This design was run with modified .lib files in place of the original ASAP7 PDK's. Gate delays, capacitances and power were changed (see the excerpt below), so these are not the results of the original ASAP7. The PDK's .lef, .gds and wire RC files are unchanged.

===== src/rtl/stopwatch_ctrl.sv =====
// Stopwatch mode controller: key synchronise/debounce, 4-state mode FSM,
// 10 ms tick prescaler, and counter-clear / display-load / LED control.
module stopwatch_ctrl #(
  parameter int TICK_DIV        = 500000,
  parameter int DEBOUNCE_CYCLES = 1000000
) (
  input  logic       clk,
  input  logic       key_reset,
  input  logic       key_start_pause,
  input  logic       key_display_stop,
  output logic       tick_10ms,
  output logic       count_clear,
  output logic       display_load,
  output logic [1:0] mode,
  output logic [3:0] led
);

  localparam int PW = $clog2(TICK_DIV);
  localparam int DW = $clog2(DEBOUNCE_CYCLES);

  typedef enum logic [1:0] {
    S_IDLE  = 2'b00,
    S_RUN   = 2'b01,
    S_PAUSE = 2'b10,
    S_LAP   = 2'b11
  } state_t;

  // Key index 0 = start/pause, 1 = display/stop; all key levels are active-low.
  logic [1:0]         sync1_q, sync1_d, sync2_q, sync2_d;
  logic [1:0]         acc_q, acc_d, ev_q, ev_d;
  logic [1:0][DW-1:0] cnt_q, cnt_d;
  state_t             state_q, state_d;
  logic [PW-1:0]      presc_q, presc_d;
  logic               tick_q, tick_d;
  logic               clr_q, clr_d, clr_prev_q, clr_prev_d;
  logic               dl_q, dl_d, was_lap_q, was_lap_d;
  logic [3:0]         led_q, led_d;
  logic               sp_ev, ds_ev;

  always_comb begin
    sync1_d = {key_display_stop, key_start_pause};
    sync2_d = sync1_q;
    acc_d   = acc_q;
    cnt_d   = '0;
    for (int k = 0; k < 2; k++) begin
      if (sync2_q[k] != acc_q[k]) begin
        if (cnt_q[k] == DW'(DEBOUNCE_CYCLES - 1)) acc_d[k] = ~acc_q[k];
        else                                       cnt_d[k] = cnt_q[k] + 1'b1;
      end
    end
    // Only the 1->0 flip of the accepted level is a press; release is silent.
    ev_d = acc_q & ~acc_d;
  end

  assign sp_ev = ev_q[0];
  assign ds_ev = ev_q[1];

  always_comb begin
    state_d = state_q;
    case (state_q)
      S_IDLE:  if (sp_ev) state_d = S_RUN;
      S_RUN:   if (sp_ev) state_d = S_PAUSE; else if (ds_ev) state_d = S_LAP;
      S_LAP:   if (sp_ev) state_d = S_PAUSE; else if (ds_ev) state_d = S_RUN;
      S_PAUSE: if (sp_ev) state_d = S_RUN;   else if (ds_ev) state_d = S_IDLE;
      default: state_d = S_IDLE;
    endcase
  end

  always_comb begin
    presc_d = presc_q;
    tick_d  = 1'b0;
    if (state_q == S_RUN || state_q == S_LAP) begin
      if (presc_q == PW'(TICK_DIV - 1)) begin
        presc_d = '0;
        tick_d  = 1'b1;
      end else begin
        presc_d = presc_q + 1'b1;
      end
    end
    if (state_d == S_IDLE) presc_d = '0;

    clr_d      = (state_q == S_PAUSE) && (state_d == S_IDLE);
    clr_prev_d = clr_q;
    was_lap_d  = (state_q == S_LAP);
    // Load after a live tick, after leaving LAP, or after the clear drops; never into LAP.
    dl_d = (state_d != S_LAP) &&
           (tick_q || (clr_prev_q && !clr_q) || (was_lap_q && state_q != S_LAP));

    case (state_d)
      S_IDLE:  led_d = 4'b1000;
      S_RUN:   led_d = 4'b0001;
      S_PAUSE: led_d = 4'b0100;
      S_LAP:   led_d = 4'b0011;
      default: led_d = 4'b1000;
    endcase
  end

  always_ff @(posedge clk) begin
    if (!key_reset) begin
      sync1_q    <= 2'b11;
      sync2_q    <= 2'b11;
      acc_q      <= 2'b11;
      ev_q       <= 2'b00;
      cnt_q      <= '0;
      state_q    <= S_IDLE;
      presc_q    <= '0;
      tick_q     <= 1'b0;
      clr_q      <= 1'b1;
      clr_prev_q <= 1'b1;
      dl_q       <= 1'b0;
      was_lap_q  <= 1'b0;
      led_q      <= 4'b1000;
    end else begin
      sync1_q    <= sync1_d;
      sync2_q    <= sync2_d;
      acc_q      <= acc_d;
      ev_q       <= ev_d;
      cnt_q      <= cnt_d;
      state_q    <= state_d;
      presc_q    <= presc_d;
      tick_q     <= tick_d;
      clr_q      <= clr_d;
      clr_prev_q <= clr_prev_d;
      dl_q       <= dl_d;
      was_lap_q  <= was_lap_d;
      led_q      <= led_d;
    end
  end

  assign tick_10ms    = tick_q;
  assign count_clear  = clr_q;
  assign display_load = dl_q;
  assign mode         = state_q;
  assign led          = led_q;

endmodule


===== config.mk =====
export PLATFORM = asap7
export DESIGN_NAME = stopwatch_ctrl
export DESIGN_NICKNAME = d
export VERILOG_FILES = /design/src/rtl/stopwatch_ctrl.sv
export SDC_FILE = /design/constraint.sdc
export NUM_CORES = 1
export LEC_CHECK = 0
export BC_NLDM_LIB_FILES = /design/modified/asap7sc7p5t_AO_RVT_FF_nldm_211120.lib /design/modified/asap7sc7p5t_INVBUF_RVT_FF_nldm_220122.lib /design/modified/asap7sc7p5t_OA_RVT_FF_nldm_211120.lib /design/modified/asap7sc7p5t_SIMPLE_RVT_FF_nldm_211120.lib /design/modified/asap7sc7p5t_SEQ_RVT_FF_nldm_220123.lib
export BUFFER_PORTS_ARGS = -buffer_cell BUFx2_ASAP7_75t_R
export CAP_MARGIN = 20
export CORE_ASPECT_RATIO = 0.75
export CORE_MARGIN = 1.2
export CORE_UTILIZATION = 60
export CORNER = BC
export DETAILED_ROUTE_END_ITERATION = 6
export PLACE_DENSITY = 0.83
export SLEW_MARGIN = 20
export SYNTH_ARGS = -nofsm -noshare
export SYNTH_HDL_FRONTEND = slang
export SYNTH_SLANG_ARGS = --single-unit

===== constraint.sdc =====
# times in ps, capacitances in fF
create_clock -name clk -period 210 [get_ports clk]
set_input_delay 10.5 -clock clk [delete_from_list [all_inputs] [get_ports clk]]
set_output_delay 10.5 -clock clk [all_outputs]
set_load 2 [all_outputs]

===== asap7_excerpts/config.mk =====
# Some lines of asap7/config.mk
# A value set with ?= is a default, which the design's own settings replace.
export DONT_USE_CELLS          = *x1p*_ASAP7* *xp*_ASAP7*
export DONT_USE_CELLS          += SDF* ICG*
export MIN_ROUTING_LAYER       ?= M2
export MIN_CLK_ROUTING_LAYER   ?= M4
export MAX_ROUTING_LAYER       ?= M7

===== asap7_excerpts/tech.lef =====
# Some lines of asap7/lef/asap7_tech_1x_201209.lef
LAYER M2
  TYPE ROUTING ;
  DIRECTION HORIZONTAL ;
  WIDTH 0.018 ;
  PITCH 0.045 0.036 ;
END M2
LAYER M3
  TYPE ROUTING ;
  DIRECTION VERTICAL ;
  PITCH 0.036 ;
  WIDTH 0.018 ;
END M3
LAYER M4
  TYPE ROUTING ;
  DIRECTION HORIZONTAL ;
  PITCH 0.048 ;
  WIDTH 0.024 ;
END M4
LAYER M5
  TYPE ROUTING ;
  DIRECTION VERTICAL ;
  PITCH 0.048 ;
  WIDTH 0.024 ;
END M5
LAYER M6
  TYPE ROUTING ;
  DIRECTION HORIZONTAL ;
  PITCH 0.064 ;
  WIDTH 0.032 ;
END M6
LAYER M7
  TYPE ROUTING ;
  DIRECTION VERTICAL ;
  PITCH 0.064 ;
  WIDTH 0.032 ;
  TYPE ROUTING ;
  DIRECTION VERTICAL ;
END M7
# Some lines of asap7/lef/asap7sc7p5t_28_R_1x_220121a.lef
SITE asap7sc7p5t
  CLASS CORE ;
  SIZE 0.054 BY 0.270 ;
END asap7sc7p5t

===== asap7_excerpts/setRC.tcl =====
# Some lines of asap7/setRC.tcl
# kohm/um and fF/um, for estimates until the routed wires are extracted.
set_layer_rc -layer M2 -resistance 4.62311E-02 -capacitance 1.84542E-01
set_layer_rc -layer M3 -resistance 3.63251E-02 -capacitance 1.53955E-01
set_layer_rc -layer M4 -resistance 2.03083E-02 -capacitance 1.89434E-01
set_layer_rc -layer M5 -resistance 1.93005E-02 -capacitance 1.71593E-01
set_layer_rc -layer M6 -resistance 1.18619E-02 -capacitance 1.76146E-01
set_layer_rc -layer M7 -resistance 1.25311E-02 -capacitance 1.47030E-01
set_wire_rc -signal -resistance 3.23151E-02 -capacitance 1.73323E-01
set_wire_rc -clock -resistance 5.13971E-02 -capacitance 1.44549E-01

===== asap7_excerpts/modified/cells.lib =====
/* Modified .lib (not the original ASAP7 values) */
/* An excerpt, not the whole library; the values are the modified ones that the flow read. Cells:
   for some kinds of gate, the type with the most total area after synthesis of run 1. Some cells of
   the worst setup path after synthesis of run 1 are included. Some of that path's arcs have their
   delay table, with only the index points near the path's slews and loads. The other tables are
   samples, cut to their first index points. Units and nominal conditions, the same in each file,
   are given once. Everything else is left out. */
/* /design/modified/asap7sc7p5t_AO_RVT_FF_nldm_211120.lib (modified) */
library (asap7sc7p5t_AO_RVT_FF_nldm_211120) {
  delay_model : table_lookup;
  capacitive_load_unit (1,ff);
  leakage_power_unit : "1pW";
  time_unit : "1ps";
  voltage_unit : "1V";
  nom_voltage : 0.77;
  lu_table_template (delay_template_7x7_x1) {
    variable_1 : input_net_transition;
    variable_2 : total_output_net_capacitance;
  }
  cell (AO31x2_ASAP7_75t_R) {
    area : 0.23328;
    leakage_power () {
      value : 94.9611;
    }
    pin (Y) {
      direction : output;
      function : "(A1 * A2 * A3) + (B)";
      max_capacitance : 92.16;
      timing () {
        related_pin : "A1";
        timing_sense : positive_unate;
        timing_type : combinational;
        cell_rise (delay_template_7x7_x1) {
          index_1 ("5, 10");
          index_2 ("1.44, 2.88");
          values ( \
            "11.3697, 13.2588", \
            "12.4034, 14.2929" \
          );
        }
      }
    }
    pin (A1) {
      direction : input;
      capacitance : 1.02639;
      rise_capacitance : 1.0128;
      fall_capacitance : 1.02639;
    }
    pin (A2) {
      direction : input;
      capacitance : 0.960866;
      rise_capacitance : 0.960866;
      fall_capacitance : 0.959505;
    }
    pin (A3) {
      direction : input;
      capacitance : 0.952508;
      rise_capacitance : 0.952508;
      fall_capacitance : 0.951205;
    }
    pin (B) {
      direction : input;
      capacitance : 0.826656;
      rise_capacitance : 0.826656;
      fall_capacitance : 0.826091;
    }
  }
}
/* /design/modified/asap7sc7p5t_INVBUF_RVT_FF_nldm_220122.lib (modified) */
library (asap7sc7p5t_INVBUF_RVT_FF_nldm_211120) {
  lu_table_template (delay_template_7x7_x1) {
    variable_1 : input_net_transition;
    variable_2 : total_output_net_capacitance;
  }
  cell (BUFx6f_ASAP7_75t_R) {
    area : 0.1458;
    leakage_power () {
      value : 185.26;
    }
    pin (Y) {
      direction : output;
      function : "A";
      max_capacitance : 184.32;
      timing () {
        related_pin : "A";
        timing_sense : positive_unate;
        timing_type : combinational;
        cell_fall (delay_template_7x7_x1) {
          index_1 ("10, 20, 40");
          index_2 ("2.88, 5.76, 11.52, 23.04");
          values ( \
            "12.2959, 13.7854, 16.3254, 20.7893", \
            "15.1254, 16.6379, 19.1314, 23.5928", \
            "19.1863, 20.7828, 23.3919, 27.9496" \
          );
        }
      }
    }
    pin (A) {
      direction : input;
      capacitance : 0.973207;
      rise_capacitance : 0.973207;
      fall_capacitance : 0.970623;
    }
  }
  cell (INVx1_ASAP7_75t_R) {
    area : 0.04374;
    leakage_power () {
      value : 14.6773;
    }
    pin (Y) {
      direction : output;
      function : "!A";
      max_capacitance : 46.08;
      timing () {
        related_pin : "A";
        timing_sense : negative_unate;
        timing_type : combinational;
        cell_rise (delay_template_7x7_x1) {
          index_1 ("5, 10, 20");
          index_2 ("0.72, 1.44, 2.88");
          values ( \
            "4.58177, 6.32393, 9.73535", \
            "5.88563, 7.80744, 11.2035", \
            "7.73084, 10.2836, 14.3061" \
          );
        }
      }
    }
    pin (A) {
      direction : input;
      capacitance : 0.444415;
      rise_capacitance : 0.444391;
      fall_capacitance : 0.444415;
    }
  }
}
/* /design/modified/asap7sc7p5t_OA_RVT_FF_nldm_211120.lib (modified) */
library (asap7sc7p5t_OA_RVT_FF_nldm_211120) {
  lu_table_template (delay_template_7x7_x1) {
    variable_1 : input_net_transition;
    variable_2 : total_output_net_capacitance;
  }
  cell (OAI21x1_ASAP7_75t_R) {
    area : 0.11664;
    leakage_power () {
      value : 64.1022;
    }
    pin (Y) {
      direction : output;
      function : "(!A1 * !A2) + (!B)";
      max_capacitance : 46.08;
      timing () {
        related_pin : "A1";
        timing_sense : negative_unate;
        timing_type : combinational;
        cell_rise (delay_template_7x7_x1) {
          index_1 ("5, 10");
          index_2 ("0.72, 1.44, 2.88");
          values ( \
            "7.54786, 9.44464, 13.1145", \
            "9.03822, 10.9052, 14.5864" \
          );
        }
      }
    }
    pin (A1) {
      direction : input;
      capacitance : 1.15247;
      rise_capacitance : 1.15247;
      fall_capacitance : 1.13918;
    }
    pin (A2) {
      direction : input;
      capacitance : 1.0034;
      rise_capacitance : 1.00218;
      fall_capacitance : 1.0034;
    }
    pin (B) {
      direction : input;
      capacitance : 1.28237;
      rise_capacitance : 1.28179;
      fall_capacitance : 1.28237;
    }
  }
}
/* /design/modified/asap7sc7p5t_SIMPLE_RVT_FF_nldm_211120.lib (modified) */
library (asap7sc7p5t_SIMPLE_RVT_FF_nldm_250407) {
  lu_table_template (delay_template_7x7) {
    variable_1 : input_net_transition;
    variable_2 : total_output_net_capacitance;
  }
  power_lut_template (power_template_7x7) {
    variable_1 : input_transition_time;
    variable_2 : total_output_net_capacitance;
  }
  cell (AND3x1_ASAP7_75t_R) {
    area : 0.08748;
    cell_leakage_power : 26.4377;
    leakage_power () {
      value : 26.4377;
    }
    pin (Y) {
      direction : output;
      function : "(A * B * C)";
      max_capacitance : 46.08;
      internal_power () {
        related_pin : "C";
        rise_power (power_template_7x7) {
          index_1 ("5, 10");
          index_2 ("0.72, 1.44, 2.88");
          values ( \
            "0.31867, 0.327324, 0.337767", \
            "0.309273, 0.317834, 0.32831" \
          );
        }
      }
    }
    pin (A) {
      direction : input;
      capacitance : 0.522658;
      rise_capacitance : 0.521938;
      fall_capacitance : 0.522658;
    }
    pin (B) {
      direction : input;
      capacitance : 0.489958;
      rise_capacitance : 0.489958;
      fall_capacitance : 0.481021;
    }
    pin (C) {
      direction : input;
      capacitance : 0.516334;
      rise_capacitance : 0.516334;
      fall_capacitance : 0.506782;
    }
  }
  cell (AND3x2_ASAP7_75t_R) {
    area : 0.10206;
    pin (Y) {
      direction : output;
      function : "(A * B * C)";
      max_capacitance : 92.16;
      timing () {
        related_pin : "C";
        timing_sense : positive_unate;
        timing_type : combinational;
        cell_rise (delay_template_7x7) {
          index_1 ("5, 10, 20");
          index_2 ("1.44, 2.88");
          values ( \
            "20.8595, 23.7911", \
            "21.5565, 24.4839", \
            "22.8341, 25.763" \
          );
        }
      }
    }
    pin (A) {
      direction : input;
      capacitance : 0.523301;
      rise_capacitance : 0.522612;
      fall_capacitance : 0.523301;
    }
    pin (B) {
      direction : input;
      capacitance : 0.489868;
      rise_capacitance : 0.489868;
      fall_capacitance : 0.48108;
    }
    pin (C) {
      direction : input;
      capacitance : 0.516414;
      rise_capacitance : 0.516414;
      fall_capacitance : 0.506941;
    }
  }
  cell (NAND2x1_ASAP7_75t_R) {
    area : 0.08748;
    cell_leakage_power : 47.4648;
    leakage_power () {
      value : 47.4648;
    }
    pin (Y) {
      direction : output;
      function : "(!A) + (!B)";
      max_capacitance : 46.08;
      timing () {
        related_pin : "B";
        timing_sense : negative_unate;
        timing_type : combinational;
        cell_rise (delay_template_7x7) {
          index_1 ("5, 10, 20, 40");
          index_2 ("0.72, 1.44");
          values ( \
            "4.23613, 5.65222", \
            "5.30663, 6.74315", \
            "6.83142, 8.7312", \
            "9.0642, 11.5532" \
          );
        }
      }
      internal_power () {
        related_pin : "B";
        rise_power (power_template_7x7) {
          index_1 ("5, 10, 20");
          index_2 ("0.72, 1.44");
          values ( \
            "0.344459, 0.376605", \
            "0.314167, 0.342057", \
            "0.303458, 0.320143" \
          );
        }
      }
    }
    pin (A) {
      direction : input;
      capacitance : 0.852394;
      rise_capacitance : 0.852394;
      fall_capacitance : 0.825795;
    }
    pin (B) {
      direction : input;
      capacitance : 0.853634;
      rise_capacitance : 0.852363;
      fall_capacitance : 0.853634;
    }
  }
  cell (NOR2x1_ASAP7_75t_R) {
    area : 0.08748;
    cell_leakage_power : 35.3221;
    leakage_power () {
      value : 35.3221;
    }
    pin (Y) {
      direction : output;
      function : "(!A * !B)";
      max_capacitance : 46.08;
      timing () {
        related_pin : "A";
        timing_sense : negative_unate;
        timing_type : combinational;
        cell_rise (delay_template_7x7) {
          index_1 ("5, 10");
          index_2 ("0.72, 1.44");
          values ( \
            "6.86443, 8.7756", \
            "8.09743, 10.0696" \
          );
        }
      }
    }
    pin (A) {
      direction : input;
      capacitance : 1.02407;
      rise_capacitance : 0.989585;
      fall_capacitance : 1.02407;
    }
    pin (B) {
      direction : input;
      capacitance : 1.03794;
      rise_capacitance : 1.03794;
      fall_capacitance : 1.0361;
    }
  }
  cell (OR3x1_ASAP7_75t_R) {
    area : 0.08748;
    cell_leakage_power : 28.3946;
    leakage_power () {
      value : 28.3946;
    }
    pin (Y) {
      direction : output;
      function : "(A) + (B) + (C)";
      max_capacitance : 46.08;
    }
    pin (A) {
      direction : input;
      capacitance : 0.601399;
      rise_capacitance : 0.601399;
      fall_capacitance : 0.60027;
    }
    pin (B) {
      direction : input;
      capacitance : 0.564132;
      rise_capacitance : 0.553343;
      fall_capacitance : 0.564132;
    }
    pin (C) {
      direction : input;
      capacitance : 0.594567;
      rise_capacitance : 0.58251;
      fall_capacitance : 0.594567;
    }
  }
  cell (OR5x1_ASAP7_75t_R) {
    area : 0.11664;
    pin (Y) {
      direction : output;
      function : "(A) + (B) + (C) + (D) + (E)";
      max_capacitance : 46.08;
      timing () {
        related_pin : "B";
        timing_sense : positive_unate;
        timing_type : combinational;
        cell_fall (delay_template_7x7) {
          index_1 ("5, 10");
          index_2 ("1.44, 2.88, 5.76");
          values ( \
            "22.1748, 25.8788, 31.9943", \
            "22.8569, 26.5678, 32.6825" \
          );
        }
      }
      timing () {
        related_pin : "D";
        timing_sense : positive_unate;
        timing_type : combinational;
        cell_fall (delay_template_7x7) {
          index_1 ("5, 10");
          index_2 ("0.72, 1.44");
          values ( \
            "22.3311, 24.6169", \
            "23.0031, 25.2903" \
          );
        }
      }
    }
    pin (A) {
      direction : input;
      capacitance : 0.521953;
      rise_capacitance : 0.521953;
      fall_capacitance : 0.520201;
    }
    pin (B) {
      direction : input;
      capacitance : 0.48068;
      rise_capacitance : 0.470197;
      fall_capacitance : 0.48068;
    }
    pin (C) {
      direction : input;
      capacitance : 0.478836;
      rise_capacitance : 0.467845;
      fall_capacitance : 0.478836;
    }
    pin (D) {
      direction : input;
      capacitance : 0.47921;
      rise_capacitance : 0.467365;
      fall_capacitance : 0.47921;
    }
    pin (E) {
      direction : input;
      capacitance : 0.516717;
      rise_capacitance : 0.504118;
      fall_capacitance : 0.516717;
    }
  }
  cell (XOR2x2_ASAP7_75t_R) {
    area : 0.16038;
    cell_leakage_power : 58.3564;
    leakage_power () {
      value : 58.3564;
    }
    pin (Y) {
      direction : output;
      function : "(A * !B) + (!A * B)";
      max_capacitance : 92.16;
      timing () {
        related_pin : "A";
        timing_sense : non_unate;
        timing_type : combinational;
        cell_rise (delay_template_7x7) {
          index_1 ("5, 10, 20");
          index_2 ("1.44, 2.88, 5.76");
          values ( \
            "15.9602, 17.7464, 20.7871", \
            "16.974, 18.7631, 21.8032", \
            "18.7372, 20.5278, 23.5698" \
          );
        }
      }
    }
    pin (A) {
      direction : input;
      capacitance : 0.667203;
      rise_capacitance : 0.615542;
      fall_capacitance : 0.667203;
    }
    pin (B) {
      direction : input;
      capacitance : 0.724766;
      rise_capacitance : 0.724766;
      fall_capacitance : 0.720384;
    }
  }
}
/* /design/modified/asap7sc7p5t_SEQ_RVT_FF_nldm_220123.lib (modified) */
library (asap7sc7p5t_SEQ_RVT_FF_nldm_220123) {
  lu_table_template (delay_template_7x7) {
    variable_1 : input_net_transition;
    variable_2 : total_output_net_capacitance;
  }
  power_lut_template (passive_power_template_7x1) {
    variable_1 : input_transition_time;
  }
  cell (DFFHQNx1_ASAP7_75t_R) {
    area : 0.2916;
    leakage_power () {
      value : 76.856;
    }
    pin (QN) {
      direction : output;
      function : "IQN";
      max_capacitance : 46.08;
      timing () {
        related_pin : "CLK";
        timing_sense : non_unate;
        timing_type : rising_edge;
        cell_fall (delay_template_7x7) {
          index_1 ("5, 10, 20");
          index_2 ("0.72, 1.44, 2.88");
          values ( \
            "28.9989, 32.2101, 37.409", \
            "30.3714, 33.5854, 38.7855", \
            "32.8149, 36.0298, 41.2244" \
          );
        }
      }
    }
    pin (CLK) {
      direction : input;
      capacitance : 0.339307;
      rise_capacitance : 0.336342;
      fall_capacitance : 0.339307;
      internal_power () {
        when : "(!D * !QN)";
        fall_power (passive_power_template_7x1) {
          index_1 ("5, 10, 20");
          values ( \
            "0.919722, 0.912298, 0.905691" \
          );
        }
      }
    }
    pin (D) {
      direction : input;
      capacitance : 0.403878;
      rise_capacitance : 0.403878;
      fall_capacitance : 0.402516;
    }
    ff (IQN,IQNN) {
      clocked_on : "CLK";
      next_state : "!D";
    }
  }
}

Results with the modified .lib:
## The excerpt's cells in the synthesized netlist of run 1

Cells by type:

| cell | count | area (sq um) |
|---|---|---|
| DFFHQNx1 | 78 | 22.745 |
| AND3x1 | 35 | 3.062 |
| NAND2x1 | 35 | 3.062 |
| OR3x1 | 29 | 2.537 |
| OAI21x1 | 20 | 2.333 |
| XOR2x2 | 10 | 1.604 |
| OR5x1 | 13 | 1.516 |
| INVx1 | 31 | 1.356 |
| AO31x2 | 5 | 1.166 |
| BUFx6f | 6 | 0.875 |
| NOR2x1 | 9 | 0.787 |
| AND3x2 | 7 | 0.714 |
| types not in the excerpt (21) | 95 | 10.425 |
| all cells | 373 | 52.182 |

## Worst setup path after synthesis of run 1, arc by arc

No wires, ideal clock.

- Path type: reg2reg
- Launch clock arrival: 0.0 ps

Arc by arc:

| cell | timing arc | edge in and out | input slew (ps) | fanout | load capacitance (fF) | cell delay (ps) |
|---|---|---|---|---|---|---|
| DFFHQNx1 | CLK -> QN | rise -> fall | 0.0 | 1 | 0.97 | 28.7 |
| BUFx6f | A -> Y | fall -> fall | 13.0 | 7 | 4.68 | 14.1 |
| OR5x1 | B -> Y | fall -> fall | 6.9 | 5 | 3.02 | 26.4 |
| BUFx6f | A -> Y | fall -> fall | 16.8 | 10 | 6.29 | 15.9 |
| OR5x1 | D -> Y | fall -> fall | 8.3 | 2 | 1.33 | 24.7 |
| NAND2x1 | B -> Y | fall -> rise | 10.7 | 1 | 0.52 | 5.0 |
| AND3x2 | C -> Y | rise -> rise | 8.0 | 1 | 0.40 | 19.2 |

- Data arrival time: 134.1 ps
- Data required time: 196.4 ps
- Setup slack: 62.3 ps

Results with the modified .lib:
==> results_dict.tcl, run 1 <==
set metrics [dict create \
    path_clk_slew_ps 13 \
    drt-wirelength-per-cell_microns 1.67 \
    busiest_layer "M2" \
    io_pins 13 \
    via_per_inst 7.11 \
    ys_top_cells_by_area "DFFHQNx1 (44%), AND3x1 (5.9%), NAND2x1 (5.9%), OR3x1 (4.9%), OAI21x1 (4.5%)" \
    status "finished clean" \
    yosys.area.top_type "DFFHQNx1" \
    p_sw_uw 157 \
    setup_ws_ps 37.0 \
    vias 3193 \
    worstHoldStart "key_start_pause" \
    r2r_setup_slack_ps 37 \
    drtIter0Drc 53 \
    syn_avg_cell_area_sq_um 0.140 \
    end_kind "flop" \
    crit_buf_inv 0 \
    grt_pass1_wl_microns 1290 \
    netlist_area_sq_um 52.2 \
    grt_pass1_vias 2950 \
    syn_inst 373 \
    p_int_uw 897 \
    clock_path_buffers 2 \
    slew_viol_final 0 \
    setup_viol 0 \
    clkSinkCount 78 \
    synth-seq-cells 78 \
    ys.flop_type "DFFHQNx1" \
    core_area_sq_um 83.7 \
    r2r_end "cnt_q[15]" \
    fin_crit_ps 173 \
    multi_input_area_sq_um 26.2 \
    die_y_microns 10.5 \
    drc 0 \
    gp_congestion 0.546 \
    timing.rr.start "cnt_q[0]" \
    num_rows 29 \
    gr-total-overflow 0 \
    syn2layout_area_growth_pct 5.81 \
    n_fill_cell 411 \
    num_antenna_cells 0 \
    peakVddDrop_v 0.00704 \
    clkPwrFrac_pct 31.0 \
    dp.cells 426 \
    start_kind "flop" \
    initial_utilization_pct 62.3 \
    arrival_ps 211 \
    seq_area_frac_synth_pct 43.6 \
    clock_latency_ps 40 \
    dp_slack_ps 35.9 \
    final_cells 449 \
    period_share_pct 82.4 \
    final_layout_size_suffix_gt1_share_pct 27.6 \
    cts.hold.buffers_added 6 \
    path_delay_family "compound AO/OA/AOI/OAI gates" \
    fp.dieW_microns 13.2 \
    p_comb_share_pct 1.7 \
    min_to "sync1_q[0]" \
    synth_top_cell_area_share_pct 43.6 \
    p_leak_nw 16.7 \
    slowest_delay_ps 42 \
    cts_setup_buffers 0 \
    synth_cell_types 33 \
    final_util_pct 66.0 \
    crit_required_ps 248 \
    hold_class "input pin to flop" \
    crit_path_max_fanout 18 \
    min_path_cells 4 \
    seq_power_share_pct 67.3 \
    power_density_nw_per_um2 19100 \
    io_buffer_count 12 \
    rsz0062_at_grt "false" \
    layout.nets 390 \
    use_m2_pct 17.5 \
    tightest_slew_ps 51.1 \
    cts_tree "built" \
    synth_commonest_cells "DFFHQNx1 (78), AND3x1 (35), NAND2x1 (35)" \
    finClkSkew_ps 2.10 \
    grt_max_degree 21 \
    dieArea_sq_um 138 \
    finalSetupTns_ps 0 \
    routed_wirelength_microns 750 \
    fmax_mhz 5780 \
    grtUsageTotal_pct 6.95 \
    cts_resized 0 \
    synth_nets 377 \
    root_buffer "BUFx4" \
    drv_cap 0 \
    ys_warn_count 1 \
    seq_area_sq_um 22.7 \
    reg2regPathDepth 4 \
    slowest_stage "DFFHQNx1" \
    dpl.hpwl_microns 537 \
    numCtsBuffers 9 \
    switching_share_pct 14.9 \
    final-hold-violation-count 0 \
    ant_nets 0 \
    first_pass_iters 4 \
    m4_usage_pct 2.79 \
    slew_headroom_pct 84.0 \
    cp_cell_sequence "OR5x1 > OR2x6 > OA31x2 > OA211x2" \
    async_flop_share_pct 0 \
    htreeDepth 3 \
    synth_most_common_cell "DFFHQNx1" \
    grt_use_m3_pct 11.8 \
    path_class "flop to flop" \
]
kinds of logic (layout without fill, tap and decap cells):
logic type             after synthesis  in the layout  share of synthesized area, %
AO/OA/AOI/OAI                       47             47                          12.2
flip-flops                          78             78                          43.6
XOR/XNOR                            14             14                          4.30
AND/OR/NAND/NOR                    184            184                          33.8
buffers and inverters               50             68                          6.15
power groups by stage:
stage               sequential, mW  combinational [mW]  clock, mW
floorplan                    0.733              0.0135          0
global placement             0.733              0.0143          0
detailed placement           0.733              0.0144          0
CTS                          0.710              0.0172      0.330
global route                 0.709              0.0184      0.348
finish                       0.710              0.0175      0.327
stage by stage:
stage                     instance area (sq um)  hold slack [ps]  total power [mW]
after floorplan                            52.2             11.8             0.746
after global placement                     53.0             22.3             0.747
after detailed placement                   53.0             22.7             0.747
after CTS                                  55.1            0.165              1.06
after global routing                       55.2           0.0735              1.08
final                                      55.2             1.72              1.05
final cells by class:
class	count	share of cell area, %
clock buffers	12	2.35
flip-flops and latches	78	41.2
repair buffers	20	2.67
clock inverters	4	0.660
well taps	58	3.06
inverters	32	2.56
multi-input cells	245	47.5
worst reg2reg max path, stage by stage (launching register included):
cell	delay (ps)
DFFHQNx1	42
OR5x1	39
OR2x6	20
OA31x2	30
OA211x2	40
worst max-delay path by stage:
stage	from	cells past startpoint	end
4_1_cts	cnt_q[0]	4	cnt_q[15]
3_5_place_dp	cnt_q[0]	4	cnt_q[18]
3_3_place_gp	cnt_q[0]	4	cnt_q[12]
5_1_grt	cnt_q[0]	4	cnt_q[15]
6_report	cnt_q[0]	4	cnt_q[15]
2_1_floorplan	mode[0]	6	presc_q[12]
cells in the final DEF, fill, tap and decap left out:
master,synthesis,final
AND2x2,10,10
AND2x4,4,4
AND3x1,35,35
AND3x2,7,7
AND4x1,5,5
AND4x2,2,2
AND5x1,3,3
AO21x1,3,3
AO22x1,1,1
AO31x2,5,5
AO32x1,1,1
AOI21x1,1,1
BUFx12,0,1
BUFx2,9,21
BUFx3,3,1
BUFx4,0,9
DFFHQNx1,78,78
INVx1,31,31
INVx2,1,1
INVx3,0,1
INVx4,0,1
INVx5,0,2
NAND2x1,35,35
NAND3x1,1,1
NOR2x1,9,9
NOR3x1,3,3
OA211x2,9,9
OA21x2,3,3
OA31x2,4,4
OAI21x1,20,20
OR2x2,12,12
OR2x6,1,1
OR3x1,29,29
OR4x1,15,15
OR5x1,13,13
XNOR2x2,4,4
XOR2x2,10,10
metal layers:
| metal | up-vias | routed length, microns |
|---|---|---|
| M2 | 1720 | 352 |
| M7 | - | 0 |
| M3 | 126 | 324 |
| M4 | 14 | 59 |
| M6 | 0 | 0 |
| M5 | 0 | 14 |
| M1 | 1333 | - |
state kept, by name, indices dropped and copies added (netlist names):
register,cells
tick_10ms,1
count_clear,1
sync1_q,2
was_lap_q,1
cnt_q,40
presc_q,19
acc_q,2
display_load,1
mode,2
led,4
sync2_q,2
clr_prev_q,1
ev_q,2
Power figures use the tool's default switching activity.
==> run 2: changes to the inputs <==
ABC_AREA = 1   (was default)
PLACE_DENSITY = 0.82   (was 0.83)
clock period = 170 ps   (was 210 ps; I/O delays follow)
Results with the modified .lib:
==> run 2 against run 1 <==
Net effect: design area is 25% higher; critical endpoint is now presc_q[16]; synthesized area is 23% higher; sequential cell count stayed put.
==> results_dict.tcl, run 2 <==
set metrics [dict create \
    power_density_nw_per_um2 19600 \
    core_area_sq_um 103 \
    syn_inst 518 \
    fin_area_sq_um 68.8 \
    top_register "cnt_q" \
    drt-wirelength-per-cell_microns 1.35 \
    p_leak_nw 23.0 \
    grtUsageTotal_pct 6.85 \
    routed_wirelength_microns 837 \
    vias 3664 \
    arrival_ps 182 \
    clock_latency_ps 40 \
    synth_nets 522 \
    num_antenna_cells 0 \
    fin_crit_ps 150 \
    start_kind "flop" \
    yosys.area.top_type "DFFHQNx1" \
    hold_class "input pin to flop" \
    rsz0062_at_grt "false" \
    die_y_microns 11.3 \
    cts_resized 0 \
    synth_cell_types 29 \
    status "finished clean" \
    tightest_slew_ps 38.6 \
    ys_warn_count 1 \
    synthAdderAreaFrac_pct 0 \
    io_pins 13 \
    synth_compound_area_share_pct 8.10 \
    clkSinkCount 78 \
    synth_top_cell_area_share_pct 35.5 \
    finalSetupTns_ps 0 \
    dieArea_sq_um 163 \
    grt_pass1_vias 3536 \
    dpl.hpwl_microns 674 \
    htreeDepth 3 \
    io_buffer_count 12 \
    root_buffer "BUFx4" \
    drtIter0Drc 57 \
    ys_top_cells_by_area "DFFHQNx1 (36%), NAND2x1 (15%), NAND3x1 (8.3%), NOR2x1 (7.2%), INVx1 (6.7%)" \
    synth_comb_area_leader "simple AND/OR/NAND/NOR gates" \
    numCtsBuffers 9 \
    ant_nets 0 \
    mostFrequentLayoutCells "NAND2x1 (112), INVx1 (98), DFFHQNx1 (78), NOR2x1 (53), NAND3x1 (33)" \
    syn2layout_area_growth_pct 7.35 \
    syn_avg_cell_area_sq_um 0.124 \
    clock_path_buffers 2 \
    end_kind "flop" \
    first_pass_iters 4 \
    peakVddDrop_v 0.00663 \
    netlist_area_sq_um 64.1 \
    synth-seq-cells 78 \
    finClkSkew_ps 2.52 \
    grt_max_degree 14 \
    gp_congestion 0.532 \
    gr-total-overflow 0 \
    final_util_pct 67.0 \
    drv_cap 0 \
    power.total_mw 1.35 \
    final_layout_size_suffix_gt1_share_pct 20.8 \
    path_class "flop to flop" \
    path_clk_slew_ps 14 \
    fmax_mhz 6680 \
    synth_most_common_cell "NAND2x1" \
    slew_headroom_pct 87.9 \
    period_share_pct 88.0 \
    num_rows 32 \
    drc 0 \
    grt_pass1_wl_microns 1470 \
    cts_setup_buffers 0 \
    cts_tree "built" \
    async_flop_share_pct 0 \
    ys.flop_type "DFFHQNx1" \
    seq_area_frac_synth_pct 35.5 \
    dpl_cell_area_sq_um 66.3 \
    slew_viol_final 0 \
    yosys.area_share.simple_pct 40.7 \
    final_common_cell "NAND2x1" \
    final-hold-violation-count 0 \
    initial_utilization_pct 62.4 \
    setup_viol 0 \
    crit_path_max_fanout 6 \
    fp.dieW_microns 14.3 \
    synth_commonest_cells "NAND2x1 (112), INVx1 (98), DFFHQNx1 (78)" \
    via_per_inst 5.93 \
    layout.nets 553 \
    largest_reg_flops 40 \
    crit_required_ps 203 \
    synth_xor_area_share_pct 5.76 \
]
==> run 2: cell count changes after synthesis, moves of 8 or more <==
cell     delta
OAI21x1    -15
OR4x1       -8
NAND2x1    +77
OA211x2     -9
NOR2x2     +11
BUFx2       -8
INVx1      +67
OR5x1      -13
NOR2x1     +44
AOI21x1    +24
OR3x1      -24
NAND3x1    +32
AND3x1     -29
==> run 2: critical path, cell delays in order (launching register included) <==
cell and delay [ps]:
DFFHQNx1 41, NOR2x1 21, NAND3x1 15, INVx2 9, NAND2x1 10, INVx1 10
AOI21x1 18, INVx2 11, NOR2x2 7
==> run 2: area by class of cell <==
type,count,area (sq um)
multi-input combinational,323,35.0
clock inverter,4,0.335
fill,529,33.9
timing repair buffer,28,2.22
clock buffer,12,1.50
sequential,78,22.7
tap,64,1.87
inverter,109,5.13
==> run 2: repair_timing <==
action                                 CTS  global route
endpoints found under the hold margin   10             0
hold buffers                             8             0
setup endpoints to repair                0             0
==> run 2: kinds of logic (layout without fill, tap and decap cells) <==
family | Yosys count | in the layout
AND/OR/NAND/NOR | 255 | 255
flip-flops | 78 | 78
XOR/XNOR | 23 | 23
AO/OA/AOI/OAI | 45 | 45
buffers and inverters | 117 | 153
==> run 2: routing by layer <==
metal | wire [microns] | global-route usage, % | vias up
M4 | 39 | 2.23 | 11
M3 | 389 | 13.3 | 91
M1 | - | - | 1617
M2 | 399 | 16.2 | 1945
M6 | 0 | 0 | 0
M5 | 9 | 1.56 | 0
M7 | 0 | 0 | -
==> run 2: per-stage QoR <==
stage | cells | setup WS [ps] | hold WS, ps
3_5_place_dp | 594 | 17.6 | 21.4
4_1_cts | 618 | 21.0 | 6.85
2_1_floorplan | 518 | 25.7 | 10.3
6_report | 618 | 20.4 | 8.29
3_3_place_gp | 594 | 21.1 | 21.4
5_1_grt | 618 | 13.6 | 7.30
==> run 2: worst paths after layout <==
path | start | end | slack [ps] | cells past startpoint
setup / recovery | presc_q[0] | presc_q[16] | 20 | 8
hold / removal | key_reset | acc_q[1] | 8 | 6
setup reg to reg | presc_q[0] | presc_q[16] | 20 | 8
hold reg to reg | sync1_q[1] | sync2_q[1] | 25 | 1
==> run 2: power breakdown <==
part	total [mW]	internal, mW	switching (mW)
combinational	0.0278	0.0144	0.0133
sequential	0.876	0.874	0.00175
clock	0.445	0.264	0.181
total	1.35	1.15	0.196
==> run 3: changes to the inputs <==
PLACE_DENSITY = default   (was 0.82)
PLACE_DENSITY_LB_ADDON = 0.3   (was default)
Results with the modified .lib:
==> run 3 against run 2 <==
Net effect: non-clock buffer count stayed put; core utilization is 0.071 points lower; sequential power is essentially flat; total power down 5.2%; worst setup slack got worse by 2.2 ps; final cell count is the same; first-iteration DRC count is 14% higher; die area stayed put; combinational power is essentially flat; critical path depth shrank 1; largest power group unchanged.
==> results_dict.tcl, run 3 (synthesis results as in run 2) <==
set metrics [dict create \
    clkSinkCount 78 \
    fmax_mhz 6580 \
    slew_viol_final 0 \
    start_kind "flop" \
    final_layout_size_suffix_gt1_share_pct 20.8 \
    gr-total-overflow 0 \
    via_per_inst 5.95 \
    top_register "cnt_q" \
    final-hold-violation-count 0 \
    power.total_mw 1.28 \
    finClkSkew_ps 2.92 \
    finalSetupTns_ps 0 \
    status "finished clean" \
    arrival_ps 186 \
    dieArea_sq_um 163 \
    gp_congestion 0.555 \
    cts_tree "built" \
    final_util_pct 66.9 \
    io_pins 13 \
    drtIter0Drc 65 \
    num_antenna_cells 0 \
    htreeDepth 3 \
    p_leak_nw 22.7 \
    num_rows 32 \
    root_buffer "BUFx4" \
    tightest_slew_ps 50.6 \
    dpl.hpwl_microns 686 \
    peakVddDrop_v 0.00492 \
    rsz0062_at_grt "false" \
    numCtsBuffers 9 \
    largest_reg_flops 40 \
    drt-wirelength-per-cell_microns 1.41 \
    fp.dieW_microns 14.3 \
    vias 3679 \
    crit_required_ps 204 \
    die_y_microns 11.3 \
    clock_path_buffers 2 \
    final_common_cell "NAND2x1" \
    dp.cells 593 \
    mostFrequentLayoutCells "NAND2x1 (112), INVx1 (98), DFFHQNx1 (78), NOR2x1 (53), NAND3x1 (33)" \
    fin_crit_ps 152 \
    dp_slack_ps 15.9 \
    grtUsageTotal_pct 7.17 \
    first_pass_iters 3 \
    grt_pass1_wl_microns 1530 \
    core_area_sq_um 103 \
    slew_headroom_pct 84.2 \
    initial_utilization_pct 62.4 \
    path_clk_slew_ps 15 \
    drc 0 \
    end_kind "flop" \
    ant_nets 0 \
    syn2layout_area_growth_pct 7.24 \
    setup_ws_ps 18.1 \
    grt_max_degree 16 \
    drv_cap 0 \
    grt_pass1_vias 3590 \
    layout.nets 553 \
    io_buffer_count 12 \
    power_density_nw_per_um2 18600 \
    period_share_pct 89.3 \
    routed_wirelength_microns 874 \
    setup_viol 0 \
    crit_path_max_fanout 10 \
    path_class "flop to flop" \
    final_cells 618 \
    cts_setup_buffers 0 \
    clock_latency_ps 41 \
    hold_class "input pin to flop" \
]
-- run 3: where the power goes --
part	total, mW	switching (mW)	internal (mW)
registers	0.875	0.00173	0.873
logic	0.0276	0.0136	0.0140
clock network	0.376	0.203	0.174
total	1.28	0.218	1.06
-- run 3: critical path, cell delays in order (launching register included) --
cell      delay, ps
DFFHQNx1         39
NOR2x1           19
NAND3x1          11
NOR2x1           17
AOI21x1          26
BUFx3            21
NAND3x1           5
INVx1             4
-- run 3: path summary, 6_finish.rpt --
kind | from | endpoint | slack (ps) | depth (start not counted)
worst max-delay path | cnt_q[20] | cnt_q[30] | 18 | 7
worst min register to register | sync1_q[0] | sync2_q[0] | 25 | 1
worst max register to register | cnt_q[20] | cnt_q[30] | 18 | 7
worst min-delay path | key_reset | mode[1] | 9 | 5
-- run 3: area by class of cell --
class,instances,area [sq um]
clock buffer,9,0.919
clock inverter,7,0.919
fill,533,34.0
inverter,109,5.13
multi-input combinational,323,35.0
sequential,78,22.7
tap,64,1.87
timing repair buffer,28,2.14
-- run 3: what timing repair did --
action | 4_1_cts | 5_1_grt
hold buffers | 9 | 0
hold endpoints to repair | 13 | 0
gates resized for setup | 0 | 0
-- run 3: metrics by stage --
stage          cell area, sq um  hold WS, ps
6_report                   68.7         8.96
5_1_grt                    68.7         8.59
4_1_cts                    68.7         7.44
3_5_place_dp               66.2         21.1
3_3_place_gp               66.2         21.3
2_1_floorplan              64.0         10.3
-- run 3: metal layers --
| metal | vias up | global-route usage (%) | wire, microns |
|---|---|---|---|
| M7 | - | 0 | 0 |
| M3 | 81 | 13.6 | 393 |
| M6 | 0 | 0 | 0 |
| M5 | 0 | 1.53 | 10 |
| M2 | 1967 | 17.5 | 424 |
| M1 | 1617 | - | - |
| M4 | 14 | 2.18 | 46 |
